<file path="src/rtl/display_pkg.sv">
// Shared types and constants for the 7-segment scan controller.
// Contents: digit count, segment/nibble types, blanking constants and
// the scan FSM state enum.
package display_pkg;
  localparam int DIGITS = 4;
  localparam int IDX_W  = $clog2(DIGITS);

  typedef logic [6:0] seg_t;     // active-low, bit0=a .. bit6=g
  typedef logic [3:0] nibble_t;

  localparam seg_t              SEG_BLANK = 7'h7F;
  localparam logic [DIGITS-1:0] AN_OFF    = 4'hF;

  typedef enum logic {BLANK, SHOW} scan_state_t;
endpackage

</file>
<file path="src/rtl/seg7_hex_decode.sv">
// Combinational hex nibble to active-low 7-segment pattern (0-9, A, b, C, d, E, F).
// Ports:
//   nib  in   hex digit
//   seg  out  segments, active-low, bit0=a .. bit6=g
module seg7_hex_decode
  import display_pkg::*;
(
  input  nibble_t nib,
  output seg_t    seg
);
  always_comb begin
    seg = SEG_BLANK;
    case (nib)
      4'h0: seg = 7'h40;
      4'h1: seg = 7'h79;
      4'h2: seg = 7'h24;
      4'h3: seg = 7'h30;
      4'h4: seg = 7'h19;
      4'h5: seg = 7'h12;
      4'h6: seg = 7'h02;
      4'h7: seg = 7'h78;
      4'h8: seg = 7'h00;
      4'h9: seg = 7'h10;
      4'hA: seg = 7'h08;
      4'hB: seg = 7'h03;
      4'hC: seg = 7'h46;
      4'hD: seg = 7'h21;
      4'hE: seg = 7'h06;
      4'hF: seg = 7'h0E;
      default: seg = SEG_BLANK;
    endcase
  end
endmodule

</file>
<file path="src/rtl/display_scan_ctrl.sv">
// Time-multiplexed scan controller for a 4-digit common-anode 7-segment
// display. One digit is enabled per slot after a short all-off dead time;
// new frames are double-buffered and swapped in only at frame boundaries.
// Build option: define DISP_LZ_BLANK_EN for leading-zero blanking.
// Ports:
//   clk, rst_n   clock, async active-low reset
//   in_valid     frame offered on in_digits (nibble k = digit k, k=0 rightmost)
//   in_ready     pending buffer empty; accept = in_valid && in_ready
//   an_n         digit enables, active-low
//   seg_n        segments, active-low
//   frame_done   one-cycle pulse after digit 3's slot ends
module display_scan_ctrl
  import display_pkg::*;
#(
  parameter int CLK_HZ   = 100_000_000,
  parameter int SCAN_HZ  = 1000,
  parameter int DEAD_CYC = 2
) (
  input  logic                clk,
  input  logic                rst_n,
  input  logic                in_valid,
  input  logic [4*DIGITS-1:0] in_digits,
  output logic                in_ready,
  output logic [DIGITS-1:0]   an_n,
  output seg_t                seg_n,
  output logic                frame_done
);
  localparam int DIV   = CLK_HZ / SCAN_HZ;
  localparam int CNT_W = (DIV > 1) ? $clog2(DIV) : 1;
  localparam logic [CNT_W-1:0] CNT_LAST  = CNT_W'(DIV - 1);
  localparam logic [CNT_W-1:0] DEAD_LAST = CNT_W'(DEAD_CYC - 1);

  logic [CNT_W-1:0]        cnt;
  logic [IDX_W-1:0]        idx;
  scan_state_t             state, state_nxt;
  logic [DIGITS-1:0][3:0]  active, pending;
  logic                    pending_full;
  logic                    tick, boundary, blank_digit;
  nibble_t                 cur_nib;
  seg_t                    dec_seg, seg_nxt;
  logic [DIGITS-1:0]       an_nxt;

  assign tick     = (cnt == CNT_LAST);
  assign boundary = tick && (idx == IDX_W'(DIGITS - 1));
  assign in_ready = !pending_full;
  assign cur_nib  = active[idx];

  seg7_hex_decode u_dec (.nib(cur_nib), .seg(dec_seg));

`ifdef DISP_LZ_BLANK_EN
  // lz[k]: digit k and every digit above it are zero
  logic [DIGITS-1:0] lz;
  logic              lz_acc;
  always_comb begin
    lz     = '0;
    lz_acc = 1'b1;
    for (int k = DIGITS - 1; k >= 0; k--) begin
      lz_acc = lz_acc && (active[k] == 4'h0);
      lz[k]  = lz_acc;
    end
  end
  assign blank_digit = lz[idx] && (idx != '0);
`else
  assign blank_digit = 1'b0;
`endif

  // prescaler and digit index
  always_ff @(posedge clk or negedge rst_n) begin
    if (!rst_n) begin
      cnt <= '0;
      idx <= '0;
    end else begin
      cnt <= tick ? '0 : cnt + 1'b1;
      if (tick) idx <= idx + 1'b1;
    end
  end

  always_ff @(posedge clk or negedge rst_n) begin
    if (!rst_n) state <= BLANK;
    else        state <= state_nxt;
  end

  // Outputs are registered from the next state. Entering or staying in SHOW
  // never coincides with a tick, so idx and active are already stable and
  // the decoder can sit directly on active[idx].
  always_comb begin
    state_nxt = state;
    an_nxt    = AN_OFF;
    seg_nxt   = SEG_BLANK;
    case (state)
      BLANK: if (cnt == DEAD_LAST) state_nxt = SHOW;
      SHOW:  ;
      default: state_nxt = BLANK;
    endcase
    if (tick) state_nxt = BLANK;
    if (state_nxt == SHOW) begin
      an_nxt  = ~({{(DIGITS-1){1'b0}}, 1'b1} << idx);
      seg_nxt = blank_digit ? SEG_BLANK : dec_seg;
    end
  end

  always_ff @(posedge clk or negedge rst_n) begin
    if (!rst_n) begin
      an_n       <= AN_OFF;
      seg_n      <= SEG_BLANK;
      frame_done <= 1'b0;
    end else begin
      an_n       <= an_nxt;
      seg_n      <= seg_nxt;
      frame_done <= boundary;
    end
  end

  // Double buffer. Accept and transfer are exclusive: accept needs
  // pending empty, transfer needs it full.
  always_ff @(posedge clk or negedge rst_n) begin
    if (!rst_n) begin
      pending      <= '0;
      active       <= '0;
      pending_full <= 1'b0;
    end else if (in_valid && in_ready) begin
      pending      <= in_digits;
      pending_full <= 1'b1;
    end else if (boundary && pending_full) begin
      active       <= pending;
      pending_full <= 1'b0;
    end
  end
endmodule
</file>
<file path="config.mk">
export PLATFORM = ihp-sg13g2
export DESIGN_NAME = display_scan_ctrl
export DESIGN_NICKNAME = d
export VERILOG_FILES = /design/src/rtl/display_pkg.sv /design/src/rtl/seg7_hex_decode.sv /design/src/rtl/display_scan_ctrl.sv
export SDC_FILE = /design/constraint.sdc
export NUM_CORES = 1
export LEC_CHECK = 0
export ABC_AREA = 1
export BUFFER_PORTS_ARGS = -buffer_cell sg13g2_buf_1
export CAP_MARGIN = 20
export CORE_UTILIZATION = 57
export DETAILED_ROUTE_END_ITERATION = 10
export GPL_ROUTABILITY_DRIVEN = 0
export PLACE_DENSITY = 0.85
export REMOVE_ABC_BUFFERS = 1
export SLEW_MARGIN = 30
export SYNTH_ARGS = -nofsm -noshare
export SYNTH_HDL_FRONTEND = slang
export SYNTH_SLANG_ARGS = --single-unit
</file>
<file path="constraint.sdc">
create_clock -name clk -period 3.3 [get_ports clk]
set_input_delay 0.165 -clock clk [delete_from_list [all_inputs] [get_ports clk]]
set_output_delay 0.165 -clock clk [all_outputs]
set_load 0.03 [all_outputs]
</file>
---- After elaboration in Yosys (flattened, before gate mapping) ----
Memory sizes are Yosys's and may differ from the RTL's.
Index checks and enable logic that the tools add are counted.
word-level totals
  bits in registers ....................... 65
  bits in latches ......................... 0
  memory bits (writable) .................. 0
  memory bits (read-only) ................. 112
  bits of input ports ..................... 19
  output and inout bits ................... 13
  word-level logic and storage cells ...... 41
  memories kept ........................... 1
memory list
  memory            depth  width  rd ports  clocked after memory_dff  wr ports  line                   text
  (name not given)  16     7      1         0                         0         seg7_hex_decode.sv:13  case (nib)
cells by class
  add/sub/neg operators ................... 2
  multiply operators ...................... 0
  divide/modulo/power cells ............... 0
  order comparisons ....................... 1
  eq/ne operators ......................... 3
  shift operators ......................... 1
  mux-type cells .......................... 10
  bitwise gates (word level) .............. 2
  reduce and logical (&&, ||, !) cells .... 6
operators with widths
  operator               number
  $add 17x1->17 const B  1
  $eq 17x1->1 const B    1
  $eq 17x17->1 const B   1
  $mux 17                1
  $bmux 4 s2             1
  $mux 4                 2
  $mux 7                 1
  $mux 1                 5
  $not 4->4              1
  $shl 1x2->4 const A    1
  $logic_and 1x1->1      3
  $lt 2x3->1 const B     1
  $add 2x1->2 const B    1
  $eq 2x2->1 const B     1
  $reduce_and 2->1       1
  $reduce_bool 2->1      1
  $logic_not 1->1        1
  $not 1->1              1

---- Depth between registers and ports, before layout ----
Gate-level depths: netlist of run 1.
  word-level depth ........................ 5
  gate-level depth with buffers ........... 12

---- Modules after synthesis ----
Synthesis of run 1 repeated with hierarchy kept, for this count alone.
second synthesis, totals
  cells, all modules ...................... 286
  area total of the unflattened synthesis .. 5123.5 um^2
by module, submodules not included
  module             times used  cells an instance  area each (um^2)  seq. area each (um^2)
  display_scan_ctrl  1           251                4840.6            3184.3
  seg7_hex_decode    1           35                 282.9             0.0

---- Worst setup path before layout of run 1 ----
OpenSTA, ideal clock, no wires.
  path kind ............................... reg-to-reg
  start point ............................. reg cnt[0]
  end point ............................... reg cnt[16]
  arrival ................................. 1.253 ns
  setup slack ............................. 1.928 ns
  cell stages (with the launch flop) ...... 10
  clock period less this slack ............ 1.372 ns
  path through ............................ dfrbpq_1 > nand2_2 > nor3_2 > nand4_1 > nor3_2 > nand4_1 > nor3_2 > nand2_2 > nand2b_2 > nor2b_2
between the ends
  word-level cells in the longest chain between the ends .. 2
RTL lines
  what                                           line                                              text
  start, declared                                display_scan_ctrl.sv:33                           logic [CNT_W-1:0] cnt;
  start signal, assigned                         display_scan_ctrl.sv:73                           cnt <= tick ? '0 : cnt + 1'b1;
  $add 17x1->17 or $eq 17x17->1 (tied branches)  display_scan_ctrl.sv:73, display_scan_ctrl.sv:43
  $mux 17 *                                      display_scan_ctrl.sv:73
Every way passes the cells marked *; elsewhere a longest branch is shown, timed or not.
A chain may end at the register's enable or synchronous reset.

---- Worst setup path after layout of run 1 ----
  start point ............................. reg cnt[0]
  end point ............................... reg active[14] (netlist bit)
between the ends
  word-level cells in the longest chain between the ends .. 4
RTL lines
  what                        line                      text
  $eq 17x17->1                display_scan_ctrl.sv:43   assign tick = (cnt == CNT_LAST);
  $logic_and 1x1->1           display_scan_ctrl.sv:44   assign boundary = tick && (idx == IDX_W'(DIGITS - 1));
  via boundary                display_scan_ctrl.sv:38   logic tick, boundary, blank_digit;
  $logic_and 1x1->1           display_scan_ctrl.sv:124  end else if (boundary && pending_full) begin
  $reduce_and 2->1 (no line)  -
  end signal, assigned        display_scan_ctrl.sv:125  active <= pending;
  end, declared               display_scan_ctrl.sv:36   logic [DIGITS-1:0][3:0] active, pending;
The timed path passes the listed nets, and every way through them passes these cells.

==> summary.md, run 1 <==
| Metric | Value |
|---|---|
| Final #Nets | 369 |
| Largest net degree at the start of global routing | 17 |
| Max-fanout violation count | 1 |
| PortBufs | 31 |
| Max incr delay on CP | ~230 ps |
| Fin cells | 363 |
| Overall power | 1.69 mW |
| Drt first pass iters | 4 |
| Crit path from | cnt[0] |
| Max_cap viols | 0 |
| Vias in the first global route | 2,021 |
| Full die area | 0.0168 sq mm |
| N_taps | 0 |
| Slew @ Worst Pin | between 200 and 250 ps |
| Dpl cell area | 0.00541 sq mm |
| Post-CTS Resized | 0 |
| Num ports | 32 |
| Critical Path RT | 3520 ps |
| CP Depth | 12 |
| Layout area overhead | 17.6% |
| Final Max Slew Viols | 0 |
| GRT Resource Usage Total | 0.0643 |
| Crit-path cells | nand2_2, nor3_2, inv_1, nor2_2, inv_1, nor2_2, inv_2, nor2_2, nand2_2, buf_1, buf_1, mux2_1 |
| Via/cell ratio | approximately 5.5 |
| Die extent in x | 130 um |
| DP Wirelength | 5.45 mm |
| Worst r2r path cells | 12 |
| FP Rows | 24 |
| Clock skew | 2.99 ps |
| Fmax achieved | around 600 MHz |
| Slew headroom | 0.905 |
| Top Family by Delay on Critical Path | buffers and inverters |
| WS Path Type | flop to flop |
| Worst Setup End Kind | flop |
| Syn_area_per_cell | 18.2 sq um |
| Final Hold Fails | 0 |
| # diodes | 0 |
| Worst path bufs/invs | 5 |
| Status | finished with violations |
| Sequential share of the synthesized area | 0.622 |
| Starting Density | 0.599 |
| RSZ-0062 raised after global routing | no |
| Share of layout cells above drive strength 1 | 0.0799 |
| FF-to-FF setup slack | roughly 1600 ps |
| CP Data Arrival Time | 1890 ps |
| Sink Count | 65 |
| First-pass GRT wire length | roughly 12 mm |
| CTS H-tree depth | 4 |
| CTS Buf Count | 17 |
| Root cell of the clock tree | buf_4 |
| Initial antenna violation count | 0 |
| Post-route ant nets | 0 |
| DR vias | 1,987 |
| Leading cell type in the layout, fill and taps excluded | dfrbpq_1 |
| LEAKAGE | 197 nW |
| PD cells | 281 mW/mm^2 |
| Hold crit path type | input port to flop |
| Worst reg2reg path startpoint | cnt[0] |
| DRT iter0 DRCs | 105 |
| Worst-skew pair later-pin latency | 330 ps |
| Bufs on Longest Clock Path | 2 |
| VDD IR-drop max | 2.05 mV |
| Most used cell, CP | nor2_2 |
| Post-Syn Area | ~0.0051 sq mm |
| Cell variety after synth | 29 |
| Failing checks | fanout limit |
| Final min period | 1670 ps |
| Crit path to | active[14] |
| Die H | about 130 um |
| DRC errors left | 0 |
| # setup viols final | 0 |
| Grt ovf | 0 |
| Reg clk slew, reported paths | 30 ps |
| WL/cell | 20.0 um |
| Placed Cells | between 300 and 400 |
| Synthesized instance count | 281 |
| Setup crit start kind | flop |
| CTS tree | built |
| Seq cells post-synth | between 60 and 70 |
| Setup TNS | 0 ps |
| Core Region | ~0.0085 sq mm |
| Crit Path Max Fanout | 8 |
| Worst path slowest cell | dfrbpq_1 |
| Worst hold stages | 3 |
| Commonest cells after routing, fill and taps aside | dfrbpq_1, inv_1, buf_1, nor2_1, nand2_1 |
| Final Cell Area | 0.00602 sq mm |
| Final period utilization | 0.507 |
| Syn. warnings | 1 |
| Reg-to-Reg End | active[14] |
| Total wire length | 7.25 mm |
-- through the flow --
| step | utilization | hold WS, ps | setup slack [ps] |
|---|---|---|---|
| 6_report | 0.705 | 15.1 | 1630 |
| 3_5_place_dp | 0.634 | 282 | 1630 |
| 5_1_grt | 0.705 | 0.00341 | 1450 |
| 3_3_place_gp | 0.634 | 283 | 1750 |
| 4_1_cts | 0.697 | 0.340 | 1610 |
| 2_1_floorplan | - | 262 | 1930 |
-- flip-flops by register name (all words and copies together), names as in the netlist --
name / cells
an_n: 4
active: 16
pending_full: 1
idx: 2
pending: 16
state: 1
cnt: 17
frame_done: 1
seg_n: 7
-- metal layers --
metal	wire, um	vias to the layer above	GRT usage
Metal1	-	1104	-
Metal2	4140	845	0.178
Metal3	2910	38	0.0906
Metal4	193	0	0
Metal5	0	-	0
-- worst min-delay path by stage --
stage	from	slack, ps	endpoint
finish	in_digits[15]	20	pending[15]
global route	in_digits[11]	0.003	pending[11]
CTS	in_digits[2]	0.3	pending[2]
detailed placement	active[5]	280	active[5]
global placement	pending[5]	280	pending[5]
floorplan	rst_n	260	active[0]
-- logic make-up after synthesis --
family | Yosys count | share of synthesized area
simple gates | 107 | 0.179
flops | 65 | 0.622
buf+inv | 52 | 0.0589
compound gates | 35 | 0.0670
mux | 14 | 0.0496
xor+xnor | 8 | 0.0227
-- layout make-up --
type                    instances  area, sq um
repair buffers                 54          464
multi-input cells             164         1630
clock inverters                15         81.6
flip-flops and latches         65         3180
clock buffers                  17          392
inverters                      48          263
fillers                       376         2520
-- timing repair --
item / 4_1_cts / 5_1_grt
hold endpoints to repair: 4 / 4
setup endpoints to repair: 0 / 0
setup buffers: 0 / 0
hold buffers: 4 / 4
-- Yosys cell counts --
library cell | number | area [sq um]
a21oi_1 | 12 | 109
a221oi_1 | 3 | 43.5
a22oi_1 | 5 | 54.2
and2_1 | 2 | 18.1
and3_1 | 4 | 50.8
buf_1 | 2 | 14.5
buf_2 | 1 | 9.07
buf_4 | 1 | 14.5
dfrbpq_1 | 65 | 3180
inv_1 | 47 | 256
inv_2 | 1 | 7.26
mux2_1 | 14 | 254
nand2_1 | 32 | 232
nand2_2 | 3 | 32.7
nand2b_1 | 1 | 9.07
nand2b_2 | 1 | 14.5
nand3_1 | 5 | 45.4
nand3b_1 | 1 | 12.7
nand4_1 | 3 | 32.7
nor2_1 | 36 | 261
nor2_2 | 3 | 32.7
nor2b_1 | 5 | 45.4
nor2b_2 | 1 | 12.7
nor3_1 | 4 | 36.3
nor3_2 | 3 | 49.0
nor4_1 | 3 | 32.7
o21ai_1 | 15 | 136
xnor2_1 | 6 | 87.1
xor2_1 | 2 | 29.0
-- power breakdown --
| group | total (mW) | switching [mW] | internal, mW |
|---|---|---|---|
| logic | 0.0327 | 0.0172 | 0.0155 |
| registers | 1.06 | 0.00414 | 1.06 |
| clock network | 0.598 | 0.220 | 0.378 |
| total | 1.69 | 0.241 | 1.45 |
-- tightest hold or removal path: stages --
cell and delay, ps:
buf_1 50, nor2_1 60, a21oi_1 40
(Power assumes the default switching activity.)
==> inputs of run 2 (changes only) <==
==> constraint.sdc (replaced) <==
create_clock -name clk -period 1.73 [get_ports clk]
set_input_delay 0.0865 -clock clk [delete_from_list [all_inputs] [get_ports clk]]
set_output_delay 0.0865 -clock clk [all_outputs]
set_load 0.03 [all_outputs]
==> run 2 against run 1 <==
Compared with the run above: the flow still finishes with violations (fanout limit); fmax grew 6.3%; non-clock buffer count grew 13; cell area grew 3.0%; die area is the same; global-route usage grew 0.28 points; clock skew grew 0.55 ps; setup slack lost 1500 ps; register-to-register slack lost 1500 ps; highest routed layer is now Metal5.
==> summary.md, run 2 (same netlist as run 1, synthesis figures left out) <==
| Metric | Value |
|---|---|
| Final Max Slew Viols | 0 (unchanged) |
| Metal4 Wirelength | 306 um (was 193 um) |
| Total wire length | 7.65 mm (was 7.25 mm) |
| Final period utilization | 0.909 (was 0.507) |
| Vias in the first global route | 2,152 (was 2,021) |
| Die extent in x | 130 um (unchanged) |
| Reg clk slew, reported paths | 30 ps (about the same) |
| Die H | 130 um (unchanged) |
| Num ports | 32 (unchanged) |
| WS Path Type | flop to flop (unchanged) |
| Drt first pass iters | 5 (was 4) |
| PD cells | 522 mW/mm^2 (was 281 mW/mm^2) |
| Via/cell ratio | 5.66 (was 5.47) |
| FP Rows | 24 (unchanged) |
| Final #Nets | 382 (was 369) |
| DRC errors left | 0 (unchanged) |
| Full die area | 0.0168 sq mm (unchanged) |
| CP Data Arrival Time | 1780 ps (was 1890 ps) |
| Largest regs | cnt x17, active x16, pending x16 (unchanged) |
| Initial antenna violation count | 0 (unchanged) |
| Metal2 Wirelength | 4.24 mm (was 4.14 mm) |
| Bufs on Longest Clock Path | 2 (unchanged) |
| Slew headroom | 0.896 (was 0.905) |
| Commonest cells after routing, fill and taps aside | dfrbpq_1, inv_1, buf_1, nor2_1, nand2_1 (unchanged) |
| Post-route ant nets | 0 (unchanged) |
| VDD IR-drop max | 3.49 mV (was 2.05 mV) |
| WL/cell | 20.3 um (was 20.0 um) |
| CTS tree | built (unchanged) |
| CTS Buf Count | 17 (unchanged) |
| Final min period | 1570 ps (was 1670 ps) |
| Metal3 Wirelength | 3.08 mm (was 2.91 mm) |
| Starting Density | 0.599 (unchanged) |
| Max layer used | Metal5 (was Metal4) |
| Max_cap viols | 0 (unchanged) |
| DRT iter0 DRCs | 122 (was 105) |
| RSZ-0062 raised after global routing | no (unchanged) |
| Worst r2r path cells | 11 (was 12) |
| Final Core Density | 0.726 (was 0.705) |
| # diodes | 0 (unchanged) |
| Register name with the most flops | cnt (unchanged) |
| First-pass GRT wire length | 12.8 mm (was 12.0 mm) |
| Slew @ Worst Pin | 261 ps (was 238 ps) |
| FF-to-FF setup slack | 160 ps (was 1630 ps) |
| Grt ovf | 0 (unchanged) |
| Layout area overhead | 21.1% (was 17.6%) |
| Setup TNS | 0 ps (unchanged) |
| Core Region | 0.00853 sq mm (unchanged) |
| LEAKAGE | 187 nW (was 197 nW) |
| GRT Resource Usage Total | 0.0672 (was 0.0643) |
| Setup crit start kind | flop (unchanged) |
| Leading cell type in the layout, fill and taps excluded | dfrbpq_1 (unchanged) |
| Fmax achieved | 636 MHz (was 598 MHz) |
| PortBufs | 31 (unchanged) |
| Max-fanout violation count | 1 (unchanged) |
| Crit Path Max Fanout | 7 (was 8) |
| Crit path from | cnt[0] (unchanged) |
| Worst-skew pair later-pin latency | 330 ps (about the same) |
| # setup viols final | 0 (unchanged) |
| Worst Setup End Kind | flop (unchanged) |
| Share of layout cells above drive strength 1 | 0.0824 (was 0.0799) |
| Root cell of the clock tree | buf_4 (unchanged) |
| Worst reg2reg path startpoint | cnt[0] (unchanged) |
| Max reg flops | 17 (unchanged) |
| N_taps | 0 (unchanged) |
| Clock skew | 3.54 ps (was 2.99 ps) |
| DP Wirelength | 5.45 mm (about the same) |
| DR vias | 2,130 (was 1,987) |
| Status | finished with violations (unchanged) |
| CTS H-tree depth | 4 (unchanged) |
| Failing checks | fanout limit (unchanged) |
| Final Hold Fails | 0 (unchanged) |
| Hold crit path type | input port to async pin (was input port to flop) |
| Sink Count | 65 (unchanged) |
| Largest net degree at the start of global routing | 17 (unchanged) |
| Critical Path RT | 1940 ps (was 3520 ps) |
| Reg-to-Reg End | active[7] (was active[14]) |
run 2: cell count changes in the layout (fill, tap and decap cells not counted), sizes merged:
cell and change:
dlygate4sd3 +9, buf +4
run 2: cell type report:
class / instances / area, sq um
inverters: 48 / 263
flip-flops and latches: 65 / 3180
clock buffers: 17 / 392
multi-input cells: 164 / 1630
repair buffers: 67 / 644
clock inverters: 15 / 81.6
fillers: 377 / 2340
run 2: metal layers:
metal   vias up  track usage
Metal1     1139            -
Metal3       53       0.0962
Metal4        3            0
Metal2      935        0.184
Metal5        -            0
run 2: per-stage QoR:
stage	hold slack, ps	worst slack (ps)	instance area, sq um	power [mW]	cells
5_1_grt	165	14.3	6200	3.34	376
6_report	158	157	6200	3.24	376
3_5_place_dp	263	152	5430	2.09	325
2_1_floorplan	184	358	5080	2.05	277
3_3_place_gp	259	265	5430	2.09	325
4_1_cts	151	125	6180	3.26	374
run 2: timing repair:
action / CTS / global route
hold buffers: 17 / 0
setup buffers: 0 / 2
endpoints found under the setup margin: 0 / 3
resized for setup: 0 / 1
hold endpoints to repair: 17 / 0
run 2: report_power, final:
group | total [mW] | switching (mW) | internal (mW)
clock | 1.14 | 0.420 | 0.721
combinational | 0.0755 | 0.0344 | 0.0411
sequential | 2.02 | 0.00759 | 2.01
total | 3.24 | 0.461 | 2.77
run 2: worst max-delay path: stages, from the launching register on:
cell,delay (ps)
dfrbpq_1,230
nand2_2,90
nor3_2,130
inv_1,80
nor2_2,90
inv_1,60
nor2_2,140
inv_2,100
nor2_2,90
nand2_2,120
buf_1,160
mux2_1,160
run 2: how the worst max path moves through the flow:
stage / endpoint / slack (ps) / cells past startpoint
global placement: cnt[16] / 260 / 9
global route: active[7] / 10 / 11
floorplan: cnt[16] / 360 / 9
detailed placement: cnt[16] / 150 / 9
finish: active[7] / 160 / 11
CTS: cnt[16] / 130 / 9
==> inputs of run 3 (changes only) <==
--- a/config.mk
+++ b/config.mk
@@ -13,6 +13,7 @@
 export GPL_ROUTABILITY_DRIVEN = 0
 export PLACE_DENSITY = 0.85
 export REMOVE_ABC_BUFFERS = 1
+export SETUP_SLACK_MARGIN = 0.4
 export SLEW_MARGIN = 30
 export SYNTH_ARGS = -nofsm -noshare
 export SYNTH_HDL_FRONTEND = slang
==> run 3 against run 2 <==
Compared with the run above: the flow still finishes with violations (fanout limit); die area unchanged; cell area rose by 4.0%; routed wire length up 9.3%; sequential share of layout area shrank 1.9 points; clock skew is essentially flat; clock power about the same; first-iteration DRC count up 30%; highest routed layer is now Metal4.
==> summary.md, run 3 (same netlist as run 1, synthesis figures left out) <==
| Metric | Value |
|---|---|
| Status | finished with violations (unchanged) |
| Failing checks | fanout limit (unchanged) |
| Max reg flops | 17 (unchanged) |
| Layout area overhead | 26.0% (was 21.1%) |
| Largest net degree at the start of global routing | 17 (unchanged) |
| VDD IR-drop max | 4.58 mV (was 3.49 mV) |
| Total wire length | 8.36 mm (was 7.65 mm) |
| DP Wirelength | 5.45 mm (unchanged) |
| FF-to-FF setup slack | 260 ps (was 160 ps) |
| DRC errors left | 0 (unchanged) |
| CTS Buf Count | 17 (unchanged) |
| Die extent in x | 130 um (unchanged) |
| Largest regs | cnt x17, active x16, pending x16 (unchanged) |
| Reg clk slew, reported paths | 30 ps (about the same) |
| P_sw | 0.469 mW (was 0.461 mW) |
| Combinational Power Share | 0.023 (about the same) |
| Worst-skew pair later-pin latency | 330 ps (about the same) |
| Switching share of power | 0.144 (was 0.143) |
| Dpl cell area | 0.00543 sq mm (unchanged) |
| RSZ-0062 raised after global routing | yes (was no) |
| Final Cell Area | 0.00645 sq mm (was 0.00620 sq mm) |
| Full die area | 0.0168 sq mm (unchanged) |
| Reg area | 0.00319 sq mm (was 0.00318 sq mm) |
| GRT Resource Usage Total | 0.0713 (was 0.0672) |
| First-pass GRT wire length | 13.4 mm (was 12.8 mm) |
| Sink Count | 65 (unchanged) |
| Max-fanout violation count | 1 (unchanged) |
| Slew headroom | 0.897 (was 0.896) |
| Crit Path Max Fanout | 3 (was 7) |
| Final period utilization | 0.850 (was 0.909) |
| Crit-path cells | nand2_2, nor3_2, nand4_1, buf_1, buf_1, buf_1, buf_1, buf_2, buf_1, buf_2, nor2_2, nor2_1, nor2_1 (was nand2_2, nor3_2, inv_1, nor2_2, inv_1, nor2_2, inv_2, nor2_2, nand2_2, buf_1, mux2_1) |
| PD cells | 503 mW/mm^2 (was 522 mW/mm^2) |
| Share of layout cells above drive strength 1 | 0.123 (was 0.0824) |
| Die H | 130 um (unchanged) |
| Filler cell count | 350 (was 377) |
| # diodes | 0 (unchanged) |
| Final WS setup | 259 ps (was 157 ps) |
| Critical Path RT | 1940 ps (about the same) |
| Setup crit start kind | flop (unchanged) |
| Final min period | 1470 ps (was 1570 ps) |
| Fin cells | 398 (was 376) |
| Place WS | 152 ps (unchanged) |
| Max_cap viols | 0 (unchanged) |
| Bufs on Longest Clock Path | 2 (unchanged) |
| CTS H-tree depth | 4 (unchanged) |
| Final #Nets | 404 (was 382) |
| Slew @ Worst Pin | 257 ps (was 261 ps) |
| N_taps | 0 (unchanged) |
| DR vias | 2,224 (was 2,130) |
| Register name with the most flops | cnt (unchanged) |
| WS Path Type | flop to flop (unchanged) |
| Clock network power share | 0.354 (was 0.352) |
| Max incr delay on CP | 190 ps (was 230 ps) |
| Multi-input logic area | 0.00166 sq mm (was 0.00163 sq mm) |
| Via/cell ratio | 5.59 (was 5.66) |
| Worst r2r path cells | 13 (was 11) |
| FP Rows | 24 (unchanged) |
| Grt ovf | 0 (unchanged) |
| Post-route ant nets | 0 (unchanged) |
| DRT iter0 DRCs | 159 (was 122) |
| CTS tree | built (unchanged) |
| Vias in the first global route | 2,233 (was 2,152) |
| Final Max Slew Viols | 0 (unchanged) |
| Root cell of the clock tree | buf_4 (unchanged) |
| # setup viols final | 0 (unchanged) |
| WL/cell | 21.0 um (was 20.3 um) |
| Worst path slowest cell | dfrbpq_2 (was dfrbpq_1) |
| Sequential power share | 0.623 (was 0.624) |
| Clock skew | 3.15 ps (was 3.54 ps) |
| CP Data Arrival Time | 1680 ps (was 1780 ps) |
| Num ports | 32 (unchanged) |
| Worst reg2reg path startpoint | cnt[1] (was cnt[0]) |
| Commonest cells after routing, fill and taps aside | buf_1, inv_1, dfrbpq_1, nor2_1, nand2_1 (was dfrbpq_1, inv_1, buf_1, nor2_1, nand2_1) |
| Leading cell type in the layout, fill and taps excluded | buf_1 (was dfrbpq_1) |
| Core Region | 0.00853 sq mm (unchanged) |
| Overall power | 3.25 mW (was 3.24 mW) |
| Starting Density | 0.599 (unchanged) |
| Hold Slack | 151 ps (was 158 ps) |
| Most used cell, CP | buf_1 (was nor2_2) |
| Final Hold Fails | 0 (unchanged) |
| Hold crit path type | input port to async pin (unchanged) |
| Internal Power | 2.78 mW (was 2.77 mW) |
| Worst Setup End Kind | flop (unchanged) |
| Drt first pass iters | 4 (was 5) |
| Placed Cells | 325 (unchanged) |
| Initial antenna violation count | 0 (unchanged) |
| PortBufs | 31 (unchanged) |
| Reg-to-Reg End | cnt[8] (was active[7]) |
| LEAKAGE | 178 nW (was 187 nW) |
| Setup TNS | 0 ps (unchanged) |
| Final Core Density | 0.755 (was 0.726) |
| Fmax achieved | 680 MHz (was 636 MHz) |
==> run 3: routing by layer <==
| layer | part of all wire | vias up | GRT usage | wire length [um] |
|---|---|---|---|---|
| Metal2 | 0.57 | 961 | 0.201 | 4800 |
| Metal5 | 0 | - | 0 | 0 |
| Metal4 | 0.046 | 0 | 0.000551 | 382 |
| Metal1 | - | 1181 | - | - |
| Metal3 | 0.38 | 82 | 0.0974 | 3180 |
==> run 3: worst max-delay path by stage <==
stage / startpoint / to / slack (ps) / cells past startpoint
after floorplan: cnt[0] / cnt[16] / 360 / 9
after global placement: cnt[0] / cnt[16] / 260 / 9
after detailed placement: cnt[0] / cnt[16] / 150 / 9
after CTS: cnt[0] / cnt[16] / 370 / 9
after global routing: cnt[1] / cnt[8] / 210 / 13
final: cnt[1] / cnt[8] / 260 / 13
==> run 3: worst max-delay path: cells and delay by family (launching register included) <==
family                 cells  cell delay, ps
and+or+nand+nor            6             630
buffers and inverters      7             530
DFF                        1             190
==> run 3: layout make-up <==
class / count / share of cell area
flip-flops and latches: 65 / 0.495
multi-input cells: 164 / 0.257
clock inverters: 15 / 0.0127
inverters: 48 / 0.0411
repair buffers: 89 / 0.133
clock buffers: 17 / 0.0608
==> run 3: repair_timing <==
item	in CTS	in global routing
endpoints found under the setup margin	26	31
resized for setup	12	14
hold endpoints to repair	17	0
hold buffers	17	0
setup buffers	17	7
pin swaps	8	11
==> run 3: power by group through the flow <==
stage                     Sequential (mW)  Clock (mW)  Combinational (mW)
after floorplan                      2.04           0              0.0167
after global placement               2.04           0              0.0494
after detailed placement             2.04           0              0.0516
after CTS                            2.02        1.17              0.0748
after global routing                 2.02        1.24              0.0839
final                                2.02        1.15              0.0756
